<file path="src/rtl/bin2bcd_seq_pkg.sv">
`default_nettype none
// +----------------------------------------------------------------------+
// | bin2bcd_seq_pkg : shared constants for the sequential BCD converter   |
// | Rev 1.0                                                              |
// +----------------------------------------------------------------------+
package bin2bcd_seq_pkg;

  localparam int BCD_DIGIT_W = 4;
  localparam int ADD3_THRESH = 5;

  localparam logic [0:0] ST_IDLE  = 1'b0;
  localparam logic [0:0] ST_SHIFT = 1'b1;

  // All-nines pattern for up to 16 digits; callers slice to their width.
  function automatic logic [63:0] bcd_nines(input int digits);
    logic [63:0] r;
    r = '0;
    for (int i = 0; i < 16; i++) begin
      if (i < digits) r[i*4 +: 4] = 4'h9;
    end
    return r;
  endfunction

endpackage
`default_nettype wire

</file>
<file path="src/rtl/bcd_add3_digit.sv">
`default_nettype none
// +----------------------------------------------------------------------+
// | bcd_add3_digit : combinational "if >= 5 then +3" double-dabble cell   |
// | Rev 1.0                                                              |
// +----------------------------------------------------------------------+
module bcd_add3_digit
  import bin2bcd_seq_pkg::*;
(
  input  logic [BCD_DIGIT_W-1:0] i_digit,
  output logic [BCD_DIGIT_W-1:0] o_digit
);

  localparam logic [BCD_DIGIT_W-1:0] c_THRESH = BCD_DIGIT_W'(ADD3_THRESH);
  localparam logic [BCD_DIGIT_W-1:0] c_ADJ    = BCD_DIGIT_W'(3);

  assign o_digit = (i_digit >= c_THRESH) ? (i_digit + c_ADJ) : i_digit;

endmodule
`default_nettype wire

</file>
<file path="src/rtl/bin2bcd_seq.sv">
`default_nettype none
// +----------------------------------------------------------------------+
// | bin2bcd_seq : one-bit-per-clock double-dabble binary to packed BCD    |
// | Rev 1.0                                                              |
// +----------------------------------------------------------------------+
module bin2bcd_seq
  import bin2bcd_seq_pkg::*;
#(
  parameter int BIN_W   = 14,
  parameter int DIGITS  = 4,
  parameter int MAX_VAL = 9999
) (
  input  logic                          clk,
  input  logic                          rst_n,
  input  logic                          start_in,
  input  logic [BIN_W-1:0]              bin_in,
  output logic [BCD_DIGIT_W*DIGITS-1:0] bcd_o,
  output logic                          busy_o,
  output logic                          done_o,
  output logic                          ovf_o
);

  localparam int c_BCD_W = BCD_DIGIT_W * DIGITS;
  localparam int c_CAT_W = c_BCD_W + BIN_W;
  localparam int c_CNT_W = (BIN_W > 1) ? $clog2(BIN_W) : 1;

  localparam logic [c_CNT_W-1:0] c_LAST_CNT = c_CNT_W'(BIN_W - 1);
  localparam logic [c_CNT_W-1:0] c_CNT_ONE  = c_CNT_W'(1);
  localparam logic [BIN_W-1:0]   c_MAX_BIN  = BIN_W'(MAX_VAL);
  localparam logic [c_BCD_W-1:0] c_NINES    = c_BCD_W'(bcd_nines(DIGITS));

  logic [0:0]         r_state;
  logic [BIN_W-1:0]   r_shift;
  logic [c_BCD_W-1:0] r_scratch;
  logic [c_CNT_W-1:0] r_cnt;
  logic               r_ovf_pend;
  logic [c_BCD_W-1:0] r_bcd;
  logic               r_busy;
  logic               r_done;
  logic               r_ovf;

  logic [c_BCD_W-1:0] w_adj;
  logic [c_CAT_W-1:0] w_cat_sh;

  for (genvar g = 0; g < DIGITS; g++) begin : g_add3
    bcd_add3_digit u_add3 (
      .i_digit (r_scratch[g*BCD_DIGIT_W +: BCD_DIGIT_W]),
      .o_digit (w_adj[g*BCD_DIGIT_W +: BCD_DIGIT_W])
    );
  end

  // Any carry out of the top digit is dropped; it only occurs for saturated operands.
  assign w_cat_sh = {w_adj, r_shift} << 1;

  always_ff @(posedge clk or negedge rst_n) begin
    if (!rst_n) begin
      r_state    <= ST_IDLE;
      r_shift    <= '0;
      r_scratch  <= '0;
      r_cnt      <= '0;
      r_ovf_pend <= 1'b0;
      r_bcd      <= '0;
      r_busy     <= 1'b0;
      r_done     <= 1'b0;
      r_ovf      <= 1'b0;
    end else begin
      r_done <= 1'b0;
      case (r_state)
        ST_IDLE: begin
          if (start_in) begin
            r_state    <= ST_SHIFT;
            r_shift    <= bin_in;
            r_scratch  <= '0;
            r_cnt      <= '0;
            r_ovf_pend <= (bin_in > c_MAX_BIN);
            r_busy     <= 1'b1;
          end
        end
        ST_SHIFT: begin
          r_shift   <= w_cat_sh[BIN_W-1:0];
          r_scratch <= w_cat_sh[c_CAT_W-1:BIN_W];
          r_cnt     <= r_cnt + c_CNT_ONE;
          if (r_cnt == c_LAST_CNT) begin
            r_state <= ST_IDLE;
            r_busy  <= 1'b0;
            r_done  <= 1'b1;
            r_ovf   <= r_ovf_pend;
            r_bcd   <= r_ovf_pend ? c_NINES : w_cat_sh[c_CAT_W-1:BIN_W];
          end
        end
        default: r_state <= ST_IDLE;
      endcase
    end
  end

  assign bcd_o  = r_bcd;
  assign busy_o = r_busy;
  assign done_o = r_done;
  assign ovf_o  = r_ovf;

endmodule
`default_nettype wire

</file>
<file path="config.mk">
export PLATFORM = ihp-sg13g2
export DESIGN_NAME = bin2bcd_seq
export DESIGN_NICKNAME = d
export VERILOG_FILES = /design/src/rtl/bin2bcd_seq_pkg.sv /design/src/rtl/bcd_add3_digit.sv /design/src/rtl/bin2bcd_seq.sv
export SDC_FILE = /design/constraint.sdc
export NUM_CORES = 1
export LEC_CHECK = 0
export ABC_AREA = 1
export BUFFER_PORTS_ARGS = -buffer_cell sg13g2_buf_2
export CAP_MARGIN = 20
export CORE_MARGIN = 17
export CORE_UTILIZATION = 50
export CTS_CLUSTER_DIAMETER = 200
export DETAILED_ROUTE_END_ITERATION = 8
export HOLD_SLACK_MARGIN = 0.1
export PLACE_DENSITY = 0.73
export RECOVER_POWER = 50
export SLEW_MARGIN = 25
export SYNTH_ARGS = -nofsm -noshare
export SYNTH_HDL_FRONTEND = slang
export SYNTH_SLANG_ARGS = --single-unit
</file>
<file path="constraint.sdc">
create_clock -name clk -period 1.28 [get_ports clk]
set_clock_uncertainty 0.1 [all_clocks]
set_input_delay 0.128 -clock clk [delete_from_list [all_inputs] [get_ports clk]]
set_output_delay 0.128 -clock clk [all_outputs]
set_load 0.05 [all_outputs]
</file>
==> impl_results.md <==
- YS warnings: 1
- Yosys top cell area share: 58.7%
- Critical path class: primary input to async pin
- Pleak: 236 nW
- Final Instance Area: 5350 sq um
- Die height: 130 um
- WL final: 7.77 mm
- Mapped cell area: 4590 sq um
- Post-CTS Setup Repair Bufs: 0
- Fin crit period: 1.19 ns
- Clock transition at the registers of the reported paths: 0.05 ns
- Worst-margin pin slew: 0.236 ns
- Num CTS Buffers: 9
- Antenna cells: 0
- Metal2 Routed Length: 4.28 mm
- Starting Density: 53.0%
- Final ANT Viol Nets: 0
- Synth Instances: 290
- Status: completed
- Power Internal: 0.00427 W
- Worst R2R Start: r_state$_DFF_PN0_
- Initial DRC count: 91
- Metal3 routed WL: 3.40 mm
- Power per Cell Area: 1160 nW/um^2
- RD Place Congestion: 0.487
- Critical path endpoint: r_shift[9]$_DFFE_PN0P_
- Syn_nets: 307
- Max-cap violations: 0
- Compound-Gate Fraction of Synth Area: 8.17%
- Worst Path Arrival: 1.15 ns
- Largest net degree at the start of global routing: 9
- I/O Buffers: 35
- Crit path max fanout: 8
- Worst Hold Class: register to register
- Multiplexer share of the synthesized area: 0%
- Average size of a mapped cell: 15.8 sq um
- Metal4 wire length: 88 um
- Xor/xnor share of the synthesized area: 1.26%
- FP Rows: 24
- Main area contributors after synthesis: dfrbpq_1 (59%), nand2_1 (18%), o21ai_1 (4.7%)
- Most used DFF post-synth: dfrbpq_1
- Via count: 2046
- TritonCTS clock tree: done
- Synth cell count leaders: nand2_1 (111), dfrbpq_1 (55), inv_1 (35), o21ai_1 (24), nand3_1 (20)
- Core area: 8670 sq um
- Slew margin rel.: 90.6%
- Placed instance area: 4990 sq um
- H-tree levels: 3
- Combinational share of power: 31.4%
- Worst R2R End: bcd_o[9]$_DFFE_PN0P_
- Area leader, netlist: dfrbpq_1
- Filler cell count: 454
- Clock share of power: 9.9%
- Slew Viols, Final: 0
- Tapcells: 0
- CTS root buf: buf_4
- Most numerous cell in the Yosys netlist: nand2_1
- Fin Setup TNS: 0 ns
- Vias per cell: 5.53
- DP Wirelength: 5.93 mm
- Final net count: 388
- RSZ-0062 raised after global routing: no
- Synthesized flop and latch total: 55
- Die area: 16900 sq um
- Switching Share: 31.4%
- Initial antenna violation count: 0
- Vias in the first global route: 2057
- WL per Instance: 21.0 um
- Pre-antenna DRT Iters: 4
- Simple logic cell fraction of the synthesized area: 24.5%
- Area delta synth->final: 16.5%
- Psw: 0.00196 W
- Grt total ovfl: 0
- Largest family of logic cells by synthesized area: simple AND/OR/NAND/NOR gates
- Boundary Pins: 36
- Fraction of layout cells with a size suffix above 1: 8.65%
- Worst Setup End Kind: async pin
- Global-route wire length before repair: 12.3 mm
- Critical path required time: 1.24 ns
- Clock Sinks: 55
- Max VDD drop: 12.6 mV
- Max-fanout violation count: 0
- Die X: 130 um
- Reg2Reg Depth: 7
- DRC viols: 0
- Critical Path Source: rst_n
- GRT Overall Usage: 6.39%
- Worst-case clock buffer depth: 2
- Fmax: 839 MHz
- Crit share post-route: 93.2%
- Crit start category: primary input
- Worst-Skew Late Latency: 0.23 ns
- Final setup vio count: 0
- Final hold vios: 0
- Sequential cell fraction of total power: 58.7%
- Flop-to-flop setup slack: 0.10 ns
- Seq/Total Area, Yosys: 58.7%
- Synth cell types: 22
==> registers in the layout, summed over array words and instances (netlist names) <==
register / count
bcd_o: 16
r_scratch: 16
r_shift: 14
r_cnt: 4
busy_o: 1
done_o: 1
ovf_o: 1
r_ovf_pend: 1
r_state: 1
==> cell usage in the layout (no fill, tap or decap), types with 3 or more instances in the layout <==
| cell | Yosys | final |
|---|---|---|
| nand2_1 | 111 | 111 |
| inv_1 | 35 | 36 |
| buf_4 | 1 | 9 |
| dfrbpq_1 | 55 | 55 |
| buf_1 | 5 | 45 |
| xnor2_1 | 4 | 4 |
| buf_2 | 1 | 18 |
| nand3_1 | 20 | 20 |
| o21ai_1 | 24 | 24 |
| a22oi_1 | 10 | 10 |
| a21oi_1 | 4 | 4 |
| dlygate4sd3_1 | 0 | 16 |
| nor2_1 | 8 | 8 |
| nor2_2 | 3 | 3 |
==> power by group through the flow <==
stage               combinational (W)  sequential (W)  clock [W]
finish                        0.00195         0.00366   0.000614
global route                  0.00218         0.00371   0.000692
CTS                           0.00203         0.00366   0.000631
detailed placement            0.00199         0.00370          0
global placement              0.00194         0.00368          0
floorplan                     0.00109         0.00402          0
==> area by class of cell <==
class | count | area [sq um] | area share [%]
flip-flops and latches | 55 | 2690 | 50.4
multi-input cells | 190 | 1560 | 29.2
repair buffers | 79 | 751 | 14.0
inverters | 36 | 209 | 3.90
clock buffers | 9 | 131 | 2.44
clock inverters | 1 | 5.44 | 0.102
==> critical path, stage by stage <==
cell	delay [ns]
dlygate4sd3_1	0.34
buf_1	0.18
buf_1	0.25
buf_1	0.25
==> kinds of logic (layout without fill, tap and decap cells) <==
family                 after synthesis  after routing
buffers and inverters               45            125
flip-flops                          55             55
AO/OA/AOI/OAI                       39             39
XOR/XNOR                             4              4
AND/OR/NAND/NOR                    147            147
==> worst min path at each step <==
stage                               end                startpoint  cells after the start
2_1_floorplan      bcd_o[0]$_DFFE_PN0P_                     rst_n                      0
3_3_place_gp          ovf_o$_DFFE_PN0P_         ovf_o$_DFFE_PN0P_                      2
6_report       r_scratch[4]$_DFFE_PN0P_  r_scratch[4]$_DFFE_PN0P_                      2
4_1_cts        r_scratch[0]$_DFFE_PN0P_  r_scratch[0]$_DFFE_PN0P_                      2
3_5_place_dp   r_scratch[0]$_DFFE_PN0P_  r_scratch[0]$_DFFE_PN0P_                      2
5_1_grt            bcd_o[6]$_DFFE_PN0P_      bcd_o[6]$_DFFE_PN0P_                      2
==> metrics by stage <==
stage	setup slack (ns)	hold slack (ns)	utilization, %	power (W)	instances
final	0.0874	0.200	61.7	0.00622	370
after floorplan	0.198	0.125	-	0.00512	290
after CTS	0.0582	0.199	62.2	0.00632	370
after global routing	0.000378	0.214	61.7	0.00658	370
after detailed placement	0.0804	0.183	57.6	0.00568	344
after global placement	0.116	0.179	57.6	0.00561	344
==> repair_timing <==
action | 4_1_cts | 5_1_grt
hold buffers | 16 | 0
resized for setup | 0 | 1
setup endpoints to repair | 0 | 3
endpoints found under the hold margin | 21 | 0
==> per-layer routing <==
layer   share of wire (%)  track usage (%)
Metal5                  0                0
Metal4                1.1                0
Metal3                 44             9.72
Metal2                 55             16.7
No activity file was read; power rests on OpenSTA's default activity.
